$ cat src/rtl/if_fetch_unit_pkg.sv
// Shared types and constants for the instruction-fetch stage.
// Latency: n/a (declarations only).
// Backpressure: n/a.
package if_fetch_unit_pkg;

  localparam int INSTR_WIDTH = 32;

  localparam logic [INSTR_WIDTH-1:0] RESET_PC_DEFAULT = 32'hBFC0_0000;

  // IDLE: nothing in flight; BUSY: one live response owed; DROP: one stale response owed
  typedef enum logic [1:0] {
    ST_IDLE = 2'd0,
    ST_BUSY = 2'd1,
    ST_DROP = 2'd2
  } fetch_state_e;

  // A new request may go out only if the buffered words plus the responses still
  // owed after this cycle leave room for one more word in the 2-entry buffer.
  function automatic logic credit_ok(input logic [1:0] occ_after, input logic owed_after);
    return ({1'b0, occ_after} + {2'b00, owed_after}) <= 3'd1;
  endfunction

endpackage

$ cat src/rtl/if_fetch_unit_fetch_buffer.sv
// 2-entry FIFO of {instr, pc} feeding the IF/ID register; head shown combinationally.
// Latency: a pushed entry is visible at the head the cycle after the push.
// Backpressure: none internally; the caller's credit check keeps it from overflowing.
module if_fetch_unit_fetch_buffer
  import if_fetch_unit_pkg::*;
#(
  parameter int WIDTH = INSTR_WIDTH
) (
  input  logic             clk,
  input  logic             rst,
  input  logic             flush,
  input  logic             push,
  input  logic [WIDTH-1:0] push_instr,
  input  logic [WIDTH-1:0] push_pc,
  input  logic             pop,
  output logic [1:0]       count,
  output logic             head_valid,
  output logic [WIDTH-1:0] head_instr,
  output logic [WIDTH-1:0] head_pc
);

  logic [WIDTH-1:0] instr_mem [0:1];
  logic [WIDTH-1:0] pc_mem    [0:1];
  logic             rd_ptr;
  logic             wr_ptr;
  logic [1:0]       cnt;
  logic [1:0]       cnt_d;
  logic             do_pop;
  logic             do_push;

  assign do_pop  = pop && (cnt != 2'd0);
  assign do_push = push && ((cnt != 2'd2) || do_pop);

  // Occupancy after this cycle's accepted push/pop
  always_comb begin
    cnt_d = cnt;
    case ({do_push, do_pop})
      2'b10:   cnt_d = cnt + 2'd1;
      2'b01:   cnt_d = cnt - 2'd1;
      default: cnt_d = cnt;
    endcase
  end

  // Pointers and count; flush empties the buffer and takes priority over push/pop
  always_ff @(posedge clk) begin
    if (rst || flush) begin
      rd_ptr <= 1'b0;
      wr_ptr <= 1'b0;
      cnt    <= 2'd0;
    end else begin
      if (do_pop)  rd_ptr <= ~rd_ptr;
      if (do_push) wr_ptr <= ~wr_ptr;
      cnt <= cnt_d;
    end
  end

  // Entry storage; contents are don't-care until counted as valid
  always_ff @(posedge clk) begin
    if (do_push && !flush && !rst) begin
      instr_mem[wr_ptr] <= push_instr;
      pc_mem[wr_ptr]    <= push_pc;
    end
  end

  assign count      = cnt;
  assign head_valid = (cnt != 2'd0);
  assign head_instr = head_valid ? instr_mem[rd_ptr] : '0;
  assign head_pc    = head_valid ? pc_mem[rd_ptr]    : '0;

endmodule

$ cat src/rtl/if_fetch_unit.sv
// Instruction fetch: owns the PC, issues imem requests, buffers responses for IF/ID.
// Latency: req at cycle 0, rvalid at 1, head valid at 2 with a zero-wait memory.
// Backpressure: stall_i holds the head; requests throttle on buffer credit, 1 in flight max.
module if_fetch_unit
  import if_fetch_unit_pkg::*;
#(
  parameter int               WIDTH    = INSTR_WIDTH,
  parameter logic [WIDTH-1:0] RESET_PC = RESET_PC_DEFAULT
) (
  input  logic             clk,
  input  logic             rst,
  input  logic             stall_i,
  input  logic             redirect_i,
  input  logic [WIDTH-1:0] redirect_pc_i,
  output logic             imem_req_o,
  output logic [WIDTH-1:0] imem_addr_o,
  input  logic             imem_gnt_i,
  input  logic             imem_rvalid_i,
  input  logic [WIDTH-1:0] imem_rdata_i,
  output logic [WIDTH-1:0] W_IF_instr_o,
  output logic [WIDTH-1:0] W_IF_PC_o,
  output logic             W_IF_valid_o
);

  fetch_state_e     state_q;
  fetch_state_e     state_d;
  logic [WIDTH-1:0] pc_q;
  logic [WIDTH-1:0] pc_d;
  logic [WIDTH-1:0] inflight_pc_q;

  logic [1:0]       buf_count;
  logic             buf_valid;
  logic             pop;
  logic             push;
  logic             owed_after;
  logic [1:0]       occ_after;
  logic             req;
  logic             gnt_acc;

  // Head leaves when IF/ID consumes it; a redirect flushes regardless
  assign pop  = buf_valid && !stall_i;

  // Only a response to a live (BUSY) request is kept, and never in a redirect cycle
  assign push = imem_rvalid_i && (state_q == ST_BUSY) && !redirect_i;

  // A response is still owed after this cycle if one is outstanding and did not arrive now
  assign owed_after = (state_q != ST_IDLE) && !imem_rvalid_i;

  // Buffer occupancy once this cycle's pop/push/flush have landed
  assign occ_after = redirect_i ? 2'd0
                   : (buf_count - {1'b0, pop} + {1'b0, push});

  // Request rule: never while a response is owed, never from DROP (not even as
  // the stale word lands), and only with room for the word it will bring back.
  // The request being issued is not itself counted against the credit.
  assign req     = !rst && (state_q != ST_DROP) && !owed_after
                && credit_ok(occ_after, owed_after);
  assign gnt_acc = req && imem_gnt_i;

  // Next-state and PC update; redirect overrides and parks the FSM in DROP if
  // any response (old or just granted) is still owed
  always_comb begin
    state_d = state_q;
    pc_d    = pc_q;
    case (state_q)
      ST_IDLE: if (gnt_acc) state_d = ST_BUSY;
      ST_BUSY: if (imem_rvalid_i) state_d = gnt_acc ? ST_BUSY : ST_IDLE;
      ST_DROP: if (imem_rvalid_i) state_d = ST_IDLE;
      default: state_d = ST_IDLE;
    endcase
    if (gnt_acc) pc_d = pc_q + WIDTH'(4);
    if (redirect_i) begin
      pc_d    = redirect_pc_i;
      state_d = (gnt_acc || owed_after) ? ST_DROP : ST_IDLE;
    end
  end

  // FSM and PC registers; in-flight PC tags the word when it returns
  always_ff @(posedge clk) begin
    if (rst) begin
      state_q       <= ST_IDLE;
      pc_q          <= RESET_PC;
      inflight_pc_q <= '0;
    end else begin
      state_q <= state_d;
      pc_q    <= pc_d;
      if (gnt_acc) inflight_pc_q <= pc_q;
    end
  end

  if_fetch_unit_fetch_buffer #(
    .WIDTH (WIDTH)
  ) u_buf (
    .clk        (clk),
    .rst        (rst),
    .flush      (redirect_i),
    .push       (push),
    .push_instr (imem_rdata_i),
    .push_pc    (inflight_pc_q),
    .pop        (pop),
    .count      (buf_count),
    .head_valid (buf_valid),
    .head_instr (W_IF_instr_o),
    .head_pc    (W_IF_PC_o)
  );

  assign W_IF_valid_o = buf_valid;
  assign imem_req_o   = req;
  assign imem_addr_o  = pc_q;

endmodule

$ cat config.mk
export PLATFORM = asap7
export DESIGN_NAME = if_fetch_unit
export DESIGN_NICKNAME = d
export VERILOG_FILES = /design/src/rtl/if_fetch_unit_pkg.sv /design/src/rtl/if_fetch_unit_fetch_buffer.sv /design/src/rtl/if_fetch_unit.sv
export SDC_FILE = /design/constraint.sdc
export NUM_CORES = 1
export LEC_CHECK = 0
export CORE_MARGIN = 1
export CORE_UTILIZATION = 45
export CORNER = WC
export DETAILED_ROUTE_END_ITERATION = 16
export DONT_BUFFER_PORTS = 1
export GPL_TIMING_DRIVEN = 0
export SYNTH_ARGS = -nofsm -noshare
export SYNTH_HDL_FRONTEND = slang
export SYNTH_SLANG_ARGS = --single-unit
$ cat constraint.sdc
# times in ps, capacitances in fF
create_clock -name clk -period 540 [get_ports clk]
set_input_delay 162 -clock clk [delete_from_list [all_inputs] [get_ports clk]]
set_output_delay 162 -clock clk [all_outputs]
set_load 5 [all_outputs]
# Yosys cells after proc, flatten, opt, wreduce, memory -nomap -nowiden
# Memory sizes are Yosys's and may differ from the RTL's. A register that Yosys moved wholly into a read port is not among the register bits.
# Cells that the tools add are included.
word_totals:
  ff_bits: 70
  latch_bits: 0
  ramBits: 128
  rom_bits: 0
  out_inout_bits: 98
  wordCells: 71
  n_memories: 2
op_classes:
  addsub: 6
  multipliers: 0
  div_mod_pow: 0
  n_lt_le_gt_ge: 1
  eq_ne: 9
  n_shift: 0
  n_mux: 19
  bitwise_logic: 2
  n_reduce_logical: 26
memory_table:
  columns: ["name", "depth", "width", "rd", "rd_ports_with_merged_regs", "wr", "line_no", "rtl"]
  rows:
  - ["u_buf.instr_mem", 2, 32, 1, 1, 1, "if_fetch_unit_fetch_buffer.sv:22", "logic [WIDTH-1:0] instr_mem [0:1];"]
  - ["u_buf.pc_mem", 2, 32, 1, 1, 1, "if_fetch_unit_fetch_buffer.sv:23", "logic [WIDTH-1:0] pc_mem [0:1];"]
op_table:
  columns: ["cell", "n"]
  rows:
  - ["32-bit 2-to-1 mux", 4]
  - ["32-bit by 3-bit adder with 32-bit output, second input constant", 1]
  - ["1-bit logical AND", 12]
  - ["2-bit 2-to-1 mux", 6]
  - ["3-bit inequality test, second input constant", 3]
  - ["2-bit nonzero test", 4]
  - ["1-bit 2-to-1 mux", 7]
  - ["2-bit one-hot mux with 3 select lines", 1]
  - ["1-bit logical NOT", 5]
  - ["2-bit by 1-bit == test with 1-bit output, second input constant", 2]
  - ["2-bit == test, second input constant", 2]
  - ["2-bit inequality test, second input constant", 2]
  - ["2-bit one-hot mux with 2 select lines", 1]
  - ["2-bit by 1-bit adder with 3-bit output", 1]
  - ["3-bit by 1-bit <= comparator with 1-bit output, second input constant", 1]
  - ["1-bit logical OR", 3]
  - ["3-bit AND reduction", 1]
  - ["2-bit by 1-bit adder with 2-bit output", 1]
  - ["2-bit by 1-bit adder with 2-bit output, second input constant", 1]
  - ["2-bit logical NOT", 1]
  - ["1-bit inverter", 2]
  - ["2-bit by 1-bit subtractor with 2-bit output", 1]
  - ["2-bit by 1-bit subtractor with 2-bit output, second input constant", 1]

# Longest topological paths before layout
# Gate-level depths: netlist (run 1).
logic_depth:
  word_depth: 13
  mapped_depth: 9
  ltp_nobuf: 6

# Hierarchy
# From an unflattened synthesis (run 1), not the netlist that was laid out.
hier_totals:
  hier_cells: 1286
  hier_area_um2: 153.192
by_module_without_submodules:
  columns: ["module", "instances", "cells_each", "area_per_inst_um2", "seq_area_each_um2"]
  rows:
  - ["if_fetch_unit_fetch_buffer", 1, 800, 96.432, 38.783]
  - ["if_fetch_unit", 1, 486, 56.760, 19.246]

# Worst setup path after synthesis (run 1)
# Ideal clock, no wire load.
synth_path:
  path_type: "input to register"
  start: "input port stall_i"
  end: "register inflight_pc_q[0]"
  setup_ps: 8.5
  arrival_ps: 554.1
  required_ps: 531.5
  path_slack_ps: -22.6
  path_stages: 9
  path_buffers: 3
  cell_sequence: "INVx1 OA21x2 AO221x1 OAI21x1 BUFx2 BUFx2 NAND2x1 OA211x2 BUFx2"
synth_between:
  elab_chain_len: 9
synth_rtl:
  columns: ["item", "line_no", "rtl"]
  rows:
  - ["start, declared", "if_fetch_unit.sv:12", "input logic stall_i,"]
  - ["1-bit logical NOT", "if_fetch_unit.sv:41", "assign pop = buf_valid && !stall_i;"]
  - ["1-bit logical AND", "if_fetch_unit.sv:41", null]
  - ["2-bit by 1-bit subtractor with 2-bit output", "if_fetch_unit.sv:51", ": (buf_count - {1'b0, pop} + {1'b0, push});"]
  - ["2-bit by 1-bit adder with 2-bit output", "if_fetch_unit.sv:51", null]
  - ["2-bit 2-to-1 mux", "if_fetch_unit.sv:50", "assign occ_after = redirect_i ? 2'd0"]
  - ["2-bit by 1-bit adder with 3-bit output", "if_fetch_unit_pkg.sv:20", "return ({1'b0, occ_after} + {2'b00, owed_after}) <= 3'd1;"]
  - ["3-bit by 1-bit <= comparator with 1-bit output", "if_fetch_unit_pkg.sv:20", null]
  - ["1-bit logical AND", "if_fetch_unit.sv:57", "&& credit_ok(occ_after, owed_after);"]
  - ["1-bit logical AND", "if_fetch_unit.sv:58", "assign gnt_acc = req && imem_gnt_i;"]
  - ["end signal, assigned", "if_fetch_unit.sv:87", "if (gnt_acc) inflight_pc_q <= pc_q;"]
  - ["end, declared", "if_fetch_unit.sv:29", "logic [WIDTH-1:0] inflight_pc_q;"]
# No other way between the ends.
# A chain may end at the register's enable or synchronous reset.

==> results of run 1 <==
==> registers in the layout, indices dropped and copies added, names as in the netlist, named ones only <==
signal and cells:
u_buf.instr_mem 64, u_buf.wr_ptr 1, u_buf.rd_ptr 1, imem_addr_o 32, inflight_pc_q 32, u_buf.count 2, u_buf.pc_mem 64, state_q 2
==> path summary, 6_finish.rpt <==
| kind | startpoint | endpoint | cells after the start |
|---|---|---|---|
| setup / recovery | flop | W_IF_instr_o[14] | 6 |
| hold / removal | imem_rdata_i[30] | u_buf.instr_mem[0][30] | 1 |
| hold reg to reg | u_buf.pc_mem[0][5] | u_buf.pc_mem[0][5] | 1 |
| setup reg to reg | imem_addr_o[3] | imem_addr_o[25] | 8 |
==> through the flow <==
stage               hold slack (ps)  power (W)  TNS, ps  instance area [sq um]
finish                         34.9   0.000823    -4286                    163
global route                   25.3   0.000844    -5394                    163
CTS                            30.1   0.000821    -3845                    154
detailed placement             81.4   0.000546    -4245                    145
global placement               80.5   0.000545    -4214                    145
floorplan                      79.0   0.000533        0                    141
==> layout make-up <==
| cell class | count | area, sq um |
|---|---|---|
| tap | 130 | 3.79 |
| clock inverter | 11 | 2.03 |
| sequential | 199 | 58.0 |
| clock buffer | 20 | 4.36 |
| multi-input combinational | 647 | 65.3 |
| fill | 1641 | 146 |
| inverter | 117 | 5.16 |
| timing repair buffer | 37 | 4.94 |
| buffer | 187 | 19.8 |
==> routing by layer <==
layer  vias up  global-route usage
M1        3829                   -
M2        5257               0.236
M3         536               0.191
M4         134              0.0417
M5           2              0.0306
M6           0                   0
M7           -                   0
==> repair_timing <==
item                                   4_1_cts  5_1_grt
gates cloned                                 0        7
pin swaps                                    3       31
endpoints found under the hold margin        0        0
gates resized for setup                     68      211
setup endpoints to repair                   88      125
setup buffers                                8       22
==> where the power goes <==
group / internal [W] / leakage, nW / switching, W / total (W)
logic: 0.0000595 / 1800 / 0.0000487 / 0.000110
clock network: 0.000145 / 113 / 0.000137 / 0.000283
registers: 0.000398 / 580 / 0.0000315 / 0.000430
total: 0.000603 / 2490 / 0.000217 / 0.000823
==> kinds of logic after synthesis <==
family | Yosys count
flops | 199
simple gates | 340
xor+xnor | 5
compound gates | 302
buf+inv | 304
==> cells in the mapped netlist, drive strengths merged, types with 2 or more instances <==
cell type	count	area share
NOR3	4	0.0045
AO21	77	0.048
AOI21	35	0.029
OR2	5	0.0031
AOI211	2	0.0025
AND3	13	0.0081
OR5	5	0.0041
AO32	7	0.0058
OA21	51	0.037
OA211	107	0.088
XNOR2	5	0.0057
AND4	8	0.0058
OA31	2	0.0031
DFFHQN	199	0.41
AND2	70	0.043
NAND2	141	0.087
AO22	3	0.0028
OR4	9	0.0065
OR3	32	0.020
AND5	5	0.0041
INV	117	0.036
BUF	187	0.097
NOR2	48	0.030
OAI21	8	0.0066
AO221	9	0.0093
==> metrics.yaml, run 1 <==
vdd_drop_max_mv: 1.70
nNetsFinal: 1276
hold_class: "input port to flop"
ys.flop_type: "DFFHQNx1"
violations: "setup timing"
ys_warn_count: 1
synth-xor-area-share: 0.00568
core_sq_um: 310
skew_ps: 10.2
chipWidth_um: 19.7
slowest_delay_ps: 100
die_y_um: 19.7
vias: 9758
slew_violations: 0
synth_compound_area_frac: 0.233
yosys.area_share.simple: 0.217
grt_pass1_wl_mm: 4.90
synth-seq-cells: 199
clock_sinks: 199
power_density_nw_per_um2: 5030
wire_per_inst_um: 2.44
ys_types: 27
htree_levels: 4
fin_crit_ps: 618
via_per_inst: 7.24
wl_m3_mm: 1.48
synthArstFlopShare: 0
finalNonFillerCells: 1348
route.m4.wl_um: 323
syn2layout_area_growth_pct: 15.8
worstSetupStartpointType: "flop"
fin_util: 0.527
dr.first_iter.drc_count: 251
crit_fanout: 8
period_share: 1.14
totalWireLength_mm: 3.29
drt-m2-wl_mm: 1.34
dr.pass1.iters: 4
place_hpwl_mm: 2.41
clkTransAtPathRegs_ps: 31
pre_cts_ws_ps: -59.5
dieArea_sq_um: 388
gp_congestion: 0.549
cts_root_buffer: "BUFx4"
outcome: "finished with violations"
relSlewSlack: 0.554
grt_pass1_vias: 8931
tightest_slew_ps: 143
pin_count: 168
leakagePower_nw: 2490
syn-mean-instance-area_sq_um: 0.123
hold_viol: 0
grt_max_degree: 19
crit_arrival_ps: 456
postCtsHoldBufs: 0
diodes: 0
cp_top_family: "buffers and inverters"
synthAdderAreaFrac: 0
cpMostUsedCell: "BUFx3"
synth_comb_area_leader: "compound AO/OA/AOI/OAI gates"
max_freq_mhz: 1620
synth.net_count: 1220
grt_setup_unrepaired: "true"
worstSetupPathType: "flop to output pin"
setup_violations: 65
syn_inst: 1150
rows: 65
drive_gt1_frac: 0.422
final_antenna_net_count: 0
grtUsageTotal: 0.102
setup_slack_ps: -78.3
rrSetupSlack_ps: 7
crit_chain: "BUFx6f > BUFx3 > BUFx12f > NAND2x1 > OA211x2 > BUFx3"
path_buf_inv: 4
placed_cells: 1280
drv_cap: 0
grt_overflow_total: 0
seq_area_frac_synth: 0.411
clk_latency_ps: 130
io_buffers: 0
worst_ep_required_time_ps: 378
mostFrequentLayoutCells: "199 x DFFHQNx1, 129 x NAND2x1, 114 x INVx1, 114 x BUFx2, 107 x OA211x2"
drc: 0
slowest_stage: "DFFHQNx1"
worstSetupEndpointType: "output pin"
layout_commonest_cell: "DFFHQNx1"
cts_buffer_depth: 2
synth_area_sq_um: 141
cts_tree: "built"
cts_buffers: 17
initial_core_util: 0.455
(Power assumes the default switching activity.)
==> inputs of run 2 (changes only) <==
Settings changed: CORE_MARGIN 1 to default, PLACE_DENSITY_LB_ADDON from default to 0.05.
==> run 2 against run 1 <==
Compared with the run above:
- the flow still finishes with violations (setup timing)
- critical path depth shrank 1
- worst setup slack gained 14 ps
- clock skew shrank 1.4 ps
- die area is the same
- sequential share of layout area grew 0.55 points
- via count shrank 0.43%
- cell count shrank 0.59%
- register-to-register slack gained 4 ps
- sequential cell count is the same
- hold slack gained 0.072 ps
- combinational power is essentially flat
- sequential power is essentially flat
- critical path type unchanged
==> metrics.yaml, run 2 (synthesized netlist as in run 1, its figures left out) <==
outcome: "finished with violations"
violations: "setup timing"
power_density_nw_per_um2: 5350  # +6.3%
slowest_delay_ps: 95  # -5 ps
cp_top_family: "compound AO/OA/AOI/OAI gates"
fin_crit_ps: 605  # -13.7 ps
hold_viol: 0  # unchanged
grt_max_degree: 19  # unchanged
skew_ps: 8.75  # -1.45 ps
fin_util: 0.519  # -0.00800
clkTransAtPathRegs_ps: 29  # -2 ps
drt-m2-wl_mm: 1.40  # +4.2%
nNetsFinal: 1267  # -0.71%
route.m4.wl_um: 301  # -6.8%
htree_levels: 4  # unchanged
gp_congestion: 0.565  # +2.9%
max_freq_mhz: 1650  # +2.3%
dieArea_sq_um: 388  # unchanged
slew_violations: 0  # unchanged
via_per_inst: 7.25  # +0.16%
cts_root_buffer: "BUFx4"
regArea_sq_um: 58.0  # unchanged
grt_pass1_wl_mm: 4.81  # -1.8%
r2r_end: "inflight_pc_q[2]"
placed_cells: 1280  # unchanged
rr_startpoint: "u_buf.count[1]"
drv_cap: 0  # unchanged
layout_commonest_cell: "DFFHQNx1"
place_hpwl_mm: 2.40  # -0.64%
vias: 9716  # -0.43%
setup_violations: 65  # unchanged
postCtsHoldBufs: 0  # unchanged
hold_class: "input port to flop"
final_antenna_net_count: 0  # unchanged
pin_count: 168  # unchanged
syn2layout_area_growth_pct: 14.0
drc: 0  # unchanged
io_buffers: 0  # unchanged
dr.first_iter.drc_count: 185  # -26%
rr_worst_depth: 11  # +3
setup_slack_ps: -64.6  # +13.7 ps
leakagePower_nw: 2420  # -2.9%
clock_sinks: 199  # unchanged
reg_top3: "u_buf.instr_mem (64), u_buf.pc_mem (64)"
grt_overflow_total: 0  # unchanged
initial_core_util: 0.455  # unchanged
finalNonFillerCells: 1340  # -0.59%
cts_buffer_depth: 2  # unchanged
worstSetupEndpointType: "output pin"
clk_latency_ps: 129  # about the same
rows: 65  # unchanged
cts_tree: "built"
wl_m3_mm: 1.46  # -1.5%
startpoint: "u_buf.count[1]"
mostFrequentLayoutCells: "199 x DFFHQNx1, 140 x NAND2x1, 124 x BUFx2"
worstSetupPathType: "flop to output pin"
fill_cells: 1725  # +5.1%
crit_chain: "BUFx3 > AO21x1 > AO221x2 > OA211x2 > BUFx6f"
relSlewSlack: 0.561  # +0.00662
worstSetupStartpointType: "flop"
power_w: 0.000862  # +4.7%
chipWidth_um: 19.7  # unchanged
cts_buffers: 17  # unchanged
wire_per_inst_um: 2.46  # +0.75%
drive_gt1_frac: 0.409  # -0.0129
whs_path_depth: 2  # +1
min_to: "imem_addr_o[30]"
grt_setup_unrepaired: "true"
dr.pass1.iters: 4  # unchanged
rrSetupSlack_ps: 11  # +4 ps
period_share: 1.12  # -0.0253
die_y_um: 19.7  # unchanged
grtUsageTotal: 0.101  # -0.000489
grt_pass1_vias: 8610  # -3.6%
totalWireLength_mm: 3.30  # +0.15%
diodes: 0  # unchanged
worst_ep_required_time_ps: 378  # about the same
core_sq_um: 310  # unchanged
vdd_drop_max_mv: 2.42  # +43%
slowest_stage: "DFFHQNx1"
path_buf_inv: 2  # -2
crit_fanout: 4  # -4
hp-start: "redirect_pc_i[30]"
crit_arrival_ps: 443  # -14 ps
multiInputGateArea_sq_um: 64.6  # -0.96%
tightest_slew_ps: 141  # -2.12 ps
==> run 2: changes by cell type in the layout (fill, tap and decap cells not counted), moves of 2 or more <==
cell     previous run  this run
BUFx6f             60        62
NAND2x1           129       140
BUFx3              24        12
INVx5               4         1
BUFx2             114       124
BUFx4               3         1
BUFx24              2         4
BUFx12f            18         5
BUFx10             16        19
BUFx4f              7        12
NAND2x2            12         1
==> run 2: area by class of cell <==
type	instances	area share
Tap cell	130	0.0236
Inverter	117	0.0320
Multi-Input combinational cell	647	0.402
Buffer	187	0.120
Sequential cell	199	0.361
Clock inverter	8	0.0110
Timing Repair Buffer	28	0.0157
Clock buffer	24	0.0356
==> run 2: worst max path at each step <==
stage               cells after the start  slack [ps]               to
floorplan                               5           1       imem_req_o
global placement                        8         -75   imem_addr_o[9]
detailed placement                      8         -69  imem_addr_o[11]
CTS                                     5         -78       imem_req_o
global route                            6         -83       imem_req_o
finish                                  5         -65       imem_req_o
==> run 2: repair_timing <==
action                     CTS  global route
gates resized for setup     69           170
cloned                       0             2
setup buffers                9            17
setup endpoints to repair   92           132
pin swaps                    4             4
==> run 2: power by group <==
group | switching, W | internal (W)
logic | 0.0000490 | 0.0000586
clock network | 0.000136 | 0.000187
registers | 0.0000298 | 0.000398
==> run 2: metal layers <==
metal | GRT usage | vias up | part of all wire
M7 | 0 | - | 0
M6 | 0 | 0 | 0
M5 | 0.0314 | 0 | 0.042
M4 | 0.0355 | 124 | 0.091
M3 | 0.188 | 495 | 0.44
M2 | 0.242 | 5286 | 0.42
M1 | - | 3811 | -
==> run 2: metrics by stage <==
stage	area [sq um]	worst slack, ps	hold slack [ps]	setup TNS [ps]
final	161	-64.6	34.9	-3255
after global routing	161	-83.5	26.0	-4653
after CTS	155	-77.7	29.9	-3602
after detailed placement	145	-69.2	81.5	-4604
after global placement	145	-75.4	80.6	-4586
after floorplan	141	1.18	79.0	0
==> inputs of run 3 (changes only) <==
Settings changed: ABC_AREA from default to 1, SETUP_SLACK_MARGIN from default to 15.0.
==> run 3 against run 2 <==
Compared with the run above:
- the flow still finishes with violations (setup timing)
- synthesized area rose by 3.5%
- first-iteration DRC count is 11% lower
- utilization down 1.6 points
- hold slack improved by 1.5 ps
- critical path depth unchanged
- highest routed layer unchanged
- combinational power grew 39%
- power up 7.5%
- sequential power up 8.6%
- cell area rose by 0.18%
==> metrics.yaml, run 3 <==
yosysMostFrequentCell: "DFFHQNx1"
dr.pass1.iters: 4  # unchanged
ys.flop_type: "DFFHQNx1"
placed_area_sq_um: 150  # +3.5%
synthArstFlopShare: 0  # unchanged
worstSetupEndpointType: "output pin"
leakagePower_nw: 2240  # -7.6%
power_switching_share: 0.256  # +0.00595
m2_usage: 0.222  # -0.0191
cp_top_family: "buffers and inverters"
worst_ep_required_time_ps: 378  # about the same
htree_levels: 4  # unchanged
grtUsageTotal: 0.0940  # -0.00730
grt_overflow_total: 0  # unchanged
crit_arrival_ps: 424  # -19 ps
crit_fanout: 10  # +6
power_w: 0.000926  # +7.5%
seq_power_share: 0.502  # +0.005
ys_warn_count: 1  # unchanged
syn_inst: 1161  # +0.96%
layout_commonest_cell: "DFFHQNx1"
synth_area_sq_um: 146  # +3.5%
place_hpwl_mm: 2.29  # -4.4%
grt_pass1_vias: 8637  # +0.31%
crit_chain: "NAND2x1 > BUFx6f > BUFx12f > OA211x2 > BUFx2"
ys_types: 27  # unchanged
dr.first_iter.drc_count: 164  # -11%
fill_cells: 1758  # +1.9%
drv_cap: 0  # unchanged
core_sq_um: 320  # +3.4%
top_usage_layer: "M2"
use_m4: 0.0335  # -0.00199
cts_buffers: 17  # unchanged
tightest_slew_ps: 144  # +3.89 ps
grt_max_degree: 17  # -2
mostFrequentLayoutCells: "199 x DFFHQNx1, 181 x NAND2x1, 107 x INVx1"
hold_class: "input port to flop"
hold_viol: 0  # unchanged
vias: 9348  # -3.8%
clk_latency_ps: 128  # about the same
gp_congestion: 0.546  # -3.5%
cts_tree: "built"
p_clk_frac: 0.334  # -0.042
cts_buffer_depth: 2  # unchanged
drive_gt1_frac: 0.323  # -0.0865
setup_slack_ps: -45.7  # +18.9 ps
io_buffers: 0  # unchanged
p_int_w: 0.000687  # +6.7%
vdd_drop_max_mv: 1.95  # -20%
pin_count: 168  # unchanged
outcome: "finished with violations"
stdcell_area_sq_um: 161  # +0.18%
switchingPower_w: 0.000237  # +10%
path_buf_inv: 3  # +1
slowest_stage: "DFFHQNx1"
nNetsFinal: 1263  # -0.32%
initial_core_util: 0.456  # +0.000580
max_freq_mhz: 1710  # +3.2%
worstSetupStartpointType: "flop"
fin_crit_ps: 586  # -18.9 ps
cts_root_buffer: "BUFx4"
relSlewSlack: 0.549  # -0.0121
dieArea_sq_um: 401  # +3.2%
reg_top3: "u_buf.instr_mem (64), u_buf.pc_mem (64)"
chipWidth_um: 20.0  # +1.6%
slew_violations: 0  # unchanged
violations: "setup timing"
seq_area_frac_synth: 0.397  # -0.0140
worstSetupPathType: "flop to output pin"
rows: 66  # +1.5%
skew_ps: 8.34  # -0.416 ps
grt_pass1_wl_mm: 4.72  # -1.9%
grt_setup_unrepaired: "true"
clock_sinks: 199  # unchanged
final_antenna_net_count: 0  # unchanged
via_per_inst: 6.99  # -3.6%
m3_usage: 0.178  # -0.0106
power_density_nw_per_um2: 5740  # +7.3%
period_share: 1.08  # -0.0350
totalWireLength_mm: 3.10  # -5.9%
synth_top_area_frac: 0.397  # -0.0140
die_y_um: 20.0  # +1.6%
slowest_delay_ps: 88  # -7 ps
yosysTopAreaCell: "DFFHQNx1"
synthTopCellsByArea: "DFFHQNx1 40%, NAND2x1 11%, AOI21x1 8.3%"
setup_violations: 65  # unchanged
diodes: 0  # unchanged
syn-mean-instance-area_sq_um: 0.126  # +2.6%
combPwrFrac: 0.164  # +0.037
wire_per_inst_um: 2.32  # -5.8%
synth.net_count: 1231  # +0.90%
synth-seq-cells: 199  # unchanged
syn2layout_area_growth_pct: 10.3
drc: 0  # unchanged
clkTransAtPathRegs_ps: 27  # -2 ps
ys_top_cells_by_count: "199 x DFFHQNx1, 182 x NAND2x1, 134 x BUFx2, 108 x INVx1, 104 x AOI21x1"
## run 3: cell count changes after synthesis, sizes merged, moves of 9 or more
| cell | change |
|---|---|
| AND2 | -44 |
| AND3 | +29 |
| AO221 | -9 |
| AOI21 | +69 |
| BUF | -41 |
| NAND2 | +44 |
| NAND3 | +13 |
| NOR2 | +21 |
| OA21 | +21 |
| OA211 | -42 |
| OR3 | -28 |
| XOR2 | +22 |
## run 3: logic make-up after synthesis
| kind of cell | count (synthesis) | share of synthesized area |
|---|---|---|
| simple gates | 344 | 0.216 |
| xor+xnor | 23 | 0.0252 |
| buf+inv | 257 | 0.112 |
| flops | 199 | 0.397 |
| compound gates | 338 | 0.249 |
## run 3: final timing paths
| kind | from | to | slack (ps) | cells after the start |
|---|---|---|---|---|
| max | u_buf.count[1] | W_IF_instr_o[26] | -46 | 5 |
| min | redirect_pc_i[21] | imem_addr_o[21] | 36 | 2 |
| max reg2reg | state_q[0] | u_buf.pc_mem[1][28] | 35 | 10 |
| min reg2reg | imem_addr_o[0] | inflight_pc_q[0] | 78 | 1 |
## run 3: routing by layer
metal / wire length, um / part of all wire
M7: 0 / 0
M6: 0 / 0
M5: 96 / 0.031
M4: 231 / 0.075
M3: 1430 / 0.46
M2: 1340 / 0.43
## run 3: power groups by stage
stage / clock network [W] / registers [W] / logic [W]
6_report: 0.000309 / 0.000465 / 0.000152
4_1_cts: 0.000314 / 0.000466 / 0.000151
5_1_grt: 0.000323 / 0.000469 / 0.000161
3_5_place_dp: 0 / 0.000478 / 0.000148
3_3_place_gp: 0 / 0.000478 / 0.000147
2_1_floorplan: 0 / 0.000473 / 0.000137
## run 3: repair_timing
item | CTS | global route
endpoints found under the setup margin | 66 | 86
pin swaps | 4 | 5
hold buffers | 0 | 0
setup buffers | 9 | 4
gates resized for setup | 90 | 76
## run 3: area by class of cell
class	instances	area, sq um	share of cell area
flip-flops and latches	199	58.0	0.360
repair buffers	13	1.09	0.00678
clock inverters	5	0.452	0.00280
clock buffers	27	5.86	0.0364
inverters	111	4.93	0.0306
well taps	132	3.85	0.0239
multi-input cells	705	71.8	0.445
plain buffers	146	15.3	0.0946
## run 3: stage by stage
step | hold WS (ps) | setup TNS [ps] | utilization | setup WS (ps) | cells
after floorplan | 75.6 | 0 | - | 21.6 | 1161
after global placement | 78.7 | -1095 | 0.468 | -35.8 | 1293
after detailed placement | 79.0 | -1192 | 0.468 | -37.9 | 1293
after CTS | 28.6 | -3166 | 0.496 | -57.2 | 1334
after global routing | 25.8 | -3919 | 0.503 | -66.9 | 1338
final | 36.4 | -2526 | 0.503 | -45.7 | 1338
## run 3: worst reg2reg max path, stage by stage (launching register included)
cell      delay [ps]
DFFHQNx1          89
INVx2             25
NAND2x2           19
NOR2x2            25
BUFx6f            31
BUFx2             26
AND2x2            36
AND3x1            47
BUFx2             66
BUFx2             75
OA21x2            45
